<file path="config.mk">
export PLATFORM = ihp-sg13g2
export DESIGN_NAME = regfile_2w2r_sb
export DESIGN_NICKNAME = d
export VERILOG_FILES = /design/src/rtl/riscv_pkg.sv /design/src/rtl/reg_scoreboard.sv /design/src/rtl/regfile_2w2r_sb.sv
export SDC_FILE = /design/constraint.sdc
export NUM_CORES = 2
export LEC_CHECK = 0
export BUFFER_PORTS_ARGS = -buffer_cell sg13g2_buf_2
export CAP_MARGIN = 15
export CORE_UTILIZATION = 29
export CTS_CLUSTER_SIZE = 6
export DETAILED_ROUTE_END_ITERATION = 10
export REMOVE_ABC_BUFFERS = 1
export SLEW_MARGIN = 0
export SYNTH_ARGS = -nofsm -noshare
export SYNTH_HDL_FRONTEND = slang
export SYNTH_HIERARCHICAL = 1
export SYNTH_SLANG_ARGS = --single-unit
</file>
<file path="constraint.sdc">
create_clock -name clk -period 9.6 [get_ports clk]
set_clock_uncertainty 0.15 [all_clocks]
set_input_delay 0.48 -clock clk [delete_from_list [all_inputs] [get_ports clk]]
set_output_delay 0.48 -clock clk [all_outputs]
set_load 0.02 [all_outputs]
</file>
<file path="src/rtl/riscv_pkg.sv">
// Shared core constants: data width, register count and register index type.
package riscv_pkg;

    localparam int XLEN  = 32;
    localparam int NREGS = 16;
    localparam int AW    = $clog2(NREGS);

    typedef logic [AW-1:0] reg_idx_t;

    localparam reg_idx_t ZERO = '0;

endpackage

</file>
<file path="src/rtl/reg_scoreboard.sv">
// Per-register busy bits with issue/writeback priority and decode hazard detection.
module reg_scoreboard #(
    parameter  int NREGS = riscv_pkg::NREGS,
    localparam int AW    = $clog2(NREGS)
) (
    input  logic             clk,
    input  logic             reset,
    input  logic [AW-1:0]    rs1,
    input  logic [AW-1:0]    rs2,
    input  logic             issue_valid,
    input  logic [AW-1:0]    issue_rd,
    input  logic             we0,
    input  logic [AW-1:0]    rd0,
    input  logic             we1,
    input  logic [AW-1:0]    rd1,
    output logic             hazard,
    output logic [NREGS-1:0] busy_vec
);

    logic [NREGS-1:0] busy_q;
    logic [NREGS-1:0] busy_d;
    logic [NREGS-1:0] wr_vec;
    logic [NREGS-1:0] pend_vec;

    always_comb begin
        busy_d   = '0;
        wr_vec   = '0;
        pend_vec = '0;
        for (int r = 1; r < NREGS; r++) begin
            wr_vec[r]   = (we0 && rd0 == AW'(r)) || (we1 && rd1 == AW'(r));
            // A register being written now is covered by the bypass.
            pend_vec[r] = busy_q[r] & ~wr_vec[r];
            if (issue_valid && issue_rd == AW'(r)) begin
                busy_d[r] = 1'b1;
            end else if (wr_vec[r]) begin
                busy_d[r] = 1'b0;
            end else begin
                busy_d[r] = busy_q[r];
            end
        end
    end

    always_comb begin
        hazard = pend_vec[rs1] | pend_vec[rs2]
               | (issue_valid & pend_vec[issue_rd]);
    end

    always_ff @(posedge clk or posedge reset) begin
        if (reset) begin
            busy_q <= '0;
        end else begin
            busy_q <= busy_d;
        end
    end

    assign busy_vec = busy_q;

endmodule

</file>
<file path="src/rtl/regfile_2w2r_sb.sv">
// Integer register file: two registered read ports with write bypass,
// two writeback ports and a busy scoreboard driving the decode stall.
module regfile_2w2r_sb #(
    parameter  int XLEN  = riscv_pkg::XLEN,
    parameter  int NREGS = riscv_pkg::NREGS,
    localparam int AW    = $clog2(NREGS)
) (
    input  logic             clk,
    input  logic             reset,
    input  logic             re,
    input  logic [AW-1:0]    rs1,
    input  logic [AW-1:0]    rs2,
    output logic [XLEN-1:0]  read_data_1,
    output logic [XLEN-1:0]  read_data_2,
    input  logic             we0,
    input  logic [AW-1:0]    rd0,
    input  logic [XLEN-1:0]  wdata0,
    input  logic             we1,
    input  logic [AW-1:0]    rd1,
    input  logic [XLEN-1:0]  wdata1,
    input  logic             issue_valid,
    input  logic [AW-1:0]    issue_rd,
    output logic             hazard,
    output logic [NREGS-1:0] busy_vec
);

    logic [XLEN-1:0] regs_q [1:NREGS-1];
    logic [XLEN-1:0] regs_d [1:NREGS-1];
    logic [XLEN-1:0] rdata1_q, rdata1_d;
    logic [XLEN-1:0] rdata2_q, rdata2_d;

    // WB1 is applied last so it wins a same-index collision.
    always_comb begin
        regs_d = regs_q;
        if (we0 && rd0 != '0) begin
            regs_d[rd0] = wdata0;
        end
        if (we1 && rd1 != '0) begin
            regs_d[rd1] = wdata1;
        end
    end

    // Reading the post-write array gives the bypass for free.
    always_comb begin
        rdata1_d = rdata1_q;
        rdata2_d = rdata2_q;
        if (re) begin
            rdata1_d = (rs1 == '0) ? '0 : regs_d[rs1];
            rdata2_d = (rs2 == '0) ? '0 : regs_d[rs2];
        end
    end

    always_ff @(posedge clk or posedge reset) begin
        if (reset) begin
            for (int i = 1; i < NREGS; i++) begin
                regs_q[i] <= '0;
            end
            rdata1_q <= '0;
            rdata2_q <= '0;
        end else begin
            regs_q   <= regs_d;
            rdata1_q <= rdata1_d;
            rdata2_q <= rdata2_d;
        end
    end

    assign read_data_1 = rdata1_q;
    assign read_data_2 = rdata2_q;

    reg_scoreboard #(
        .NREGS (NREGS)
    ) u_sb (
        .clk         (clk),
        .reset       (reset),
        .rs1         (rs1),
        .rs2         (rs2),
        .issue_valid (issue_valid),
        .issue_rd    (issue_rd),
        .we0         (we0),
        .rd0         (rd0),
        .we1         (we1),
        .rd1         (rd1),
        .hazard      (hazard),
        .busy_vec    (busy_vec)
    );

endmodule

</file>
==> impl_results.md <==
* Run status: complete, but fails checks
* Failing checks: max-fanout violations
* Overall power at 7.84 mW
* RR Startpoint: regs_q[119]$_DFF_PP0_
* DRC at 0
* Worst Path Arrival at 3.32 ns
* Fin crit period at 3.25 ns
* Register area at 27400 um2
* Initial antenna violation count at 1
* Worst-Skew Late Latency at 0.36 ns
* Via Count at 40636
* Netlist cell types at 40
* Die Wd at 513 um
* FP Rows at 126
* Final HPWL DP at 186 mm
* Initial Util at 29.1%
* Post-synthesis simple-gate area fraction at 23.4%
* Final Util at 31.4%
* Vias in the first global route at 38153
* Cts bufs inserted at 111
* Endpoint class of the critical path: flop
* First drt pass iteration count at 5
* Share of layout cells above drive strength 1 at 8.89%
* XOR/XNOR Fraction of Synth Area at 0%
* Root buffer cell: buf_16
* Resize count post-CTS at 0
* H-tree depth at 4
* Slew Limit Fails at 0
* Max-fanout violation count at 1
* Seq cells post-synth at 559
* Fmax at 308 MHz
* Leakage at 10100 nW
* Fraction of the mapped netlist area in compound gates at 23.9%
* Post-Syn Area at 66300 um2
* Rel. slew slack at 53.4%
* CTS sink count at 559
* Die area at 263000 um2
* Vias per cell at 8.46
* Startpoint types: input port
* Largest family of logic cells by synthesized area: compound AO/OA/AOI/OAI gates
* Fillcell total at 14970
* Final #Nets at 4892
* Critical path origin: rd1[1]
* Design area at 71500 um2
* Mean cell area of the mapped netlist at 15.1 um2
* Yosys warnings at 4
* Sequential area share after synthesis at 41.3%
* Area Growth Syn to Fin at 7.83%
* Gr usage total at 11.3%
* Routed Antenna Nets at 0
* I/O pin total at 171
* Number of port buffers at 169
* CTS clk-pin slew, worst paths at 0.02 ns
* DRT Wirelength at 239 mm
* CTS tree: built
* Critical path class: input port to flop
* Post-CTS Setup Bufs at 0
* Final setup fails at 0
* Crit-path max FO at 8
* Type of the tightest min-delay check: flop to flop
* RSZ-0062 raised after global routing: false
* First-pass GRT wire length at 332 mm
* Fin. Hold Viols at 0
* Worst vdd ir at 1.75 mV
* CP Data Required Time at 9.68 ns
* Core Area at 227000 um2
* Fin crit share at 33.8%
* Worst Tran Pin Value at 1.17 ns
* ANT cells at 0
* Max cap viols at 0
* Die Ht at 513 um
* Setup TNS at 0 ns
* Area after DPL at 66300 um2
* Worst min-delay path startpoint: regs_q[5]$_DFF_PP0_
* Synth Instances at 4396
* RD Place Congestion at 0.566
* Area of the multi-input gates at 31900 um2
* Grt ovf at 0
* DRT iter0 DRCs at 4830
* Largest net degree at the start of global routing at 17
* Multiplexer share of the synthesized area at 0.862%
* CTS Hold Buffers Added at 0
* DR WL/cell at 49.7 um
* PD cells at 110 nW/um2
* Tap cells at 0
* Max clock buf depth at 3
## area by class of cell
type	count	area share, %
clock buffer	113	7.17
clock inverter	2	0.0228
inverter	114	0.878
multi-input combinational	3180	44.7
sequential	559	38.3
tie	1	0.0102
timing repair buffer	835	8.91
## logic make-up (layout without fill, tap and decap cells)
group,after synthesis,after routing
AO/OA/AOI/OAI,1410,1410
buffers and inverters,656,1064
flip-flops,559,559
multiplexers,26,26
other,1,1
AND/OR/NAND/NOR,1744,1744
## sequential cells by signal, summed over array words and instances (netlist names)
name           flops
regs_q           480
read_data_1       32
read_data_2       32
u_sb/busy_vec     15
## stage by stage
stage | instances | hold slack [ns] | worst slack, ns
floorplan | 3854 | 0.135 | -0.369
CTS | 4804 | 0.161 | 6.51
global route | 4804 | 0.194 | 6.29
global placement | 4689 | 0.199 | 6.18
finish | 4804 | 0.221 | 6.35
detailed placement | 4689 | 0.206 | 6.10
## final timing paths
check                           depth (start not counted)  slack, ns                       endpoint
max in group asynchronous                              10       6.68          regs_q[396]$_DFF_PP0_
min in group asynchronous                               2       0.37  u_sb/busy_vec[11]$_DFFE_PP0P_
worst max-delay path                                   14       6.35    read_data_2[17]$_DFFE_PP0P_
worst min register to register                          2       0.22            regs_q[5]$_DFF_PP0_
worst max register to register                          6       8.33    read_data_1[23]$_DFFE_PP0P_
worst min-delay path                                    2       0.22            regs_q[5]$_DFF_PP0_
## report_power, final
group,total [mW],switching [mW],internal [mW]
Sequential,3.97,0.130,3.84
Clock,2.56,0.845,1.71
Combinational,1.31,0.839,0.466
Total,7.84,1.81,6.02
## worst max-delay path, stage by stage
cell and delay (ns):
buf_2 0.08, nand3b_1 0.20, buf_1 0.25, nor2_1 0.32
buf_1 0.28, buf_1 0.33, buf_1 0.29, buf_1 0.25
buf_1 0.26, a221oi_1 0.10, a21oi_2 0.11, o21ai_1 0.09
o21ai_1 0.11, and4_1 0.17
## layer usage
layer,part of all wire (%),vias to the layer above,wire (um),track usage (%)
Metal5,1.5,-,3690,0.378
Metal4,11,264,26800,1.44
Metal3,47,3380,113000,19.5
Metal2,40,19538,95300,24.2
Metal1,-,17454,-,-
## Yosys cell counts
cell             n  share of area (%)
buf_2          156                2.1
nor4_2           4               0.13
inv_2            4              0.044
nor2b_2          2              0.038
a21o_1          27               0.52
and3_1          44               0.84
or3_1           22               0.42
dfrbpq_1       559                 41
a221oi_1       398                8.7
nor2b_1          5              0.068
nor2_1         599                6.6
nor3_2           4              0.099
mux4_1           5               0.29
or2_2            1              0.016
tielo            1              0.011
dlygate4sd2_1    7               0.15
and4_1          54                1.2
or3_2            2              0.044
buf_4          113                2.5
nand2b_1        49               0.67
nand2_1        189                2.1
or4_1            5               0.11
mux2_1          21               0.57
nor3_1         215                2.9
a21oi_2         71                1.6
nand4_1        162                2.7
nand2_2          4              0.066
o21ai_1        440                6.0
nand3_1        122                1.7
nand3b_1        14               0.27
and2_1          88                1.2
inv_1          110               0.90
a22oi_1        214                3.5
buf_8           59                2.1
or2_1           87                1.2
nor2_2          52               0.85
buf_16           7               0.48
nor4_1          20               0.33
a21oi_1        260                3.6
buf_1          200                2.2
## cell usage in the layout, fill, tap and decap left out, types with 2 or more instances in the layout
cell type / count
nor2_2: 52
or3_2: 2
a21oi_1: 260
or4_1: 5
nor4_1: 20
buf_2: 169
dfrbpq_1: 559
nand3b_1: 14
nor2b_1: 5
nand4_1: 162
or3_1: 22
and3_1: 44
mux2_1: 21
and2_1: 88
a221oi_1: 398
nor2b_2: 2
nand3_1: 122
nand2_2: 4
or2_1: 87
nor3_2: 4
buf_1: 666
inv_1: 111
inv_2: 4
and4_1: 54
nor2_1: 599
buf_16: 113
nand2b_1: 49
a21oi_2: 71
a21o_1: 27
mux4_1: 5
nor3_1: 215
nor4_2: 4
a22oi_1: 214
nand2_1: 189
o21ai_1: 440
(Power assumes the default switching activity.)
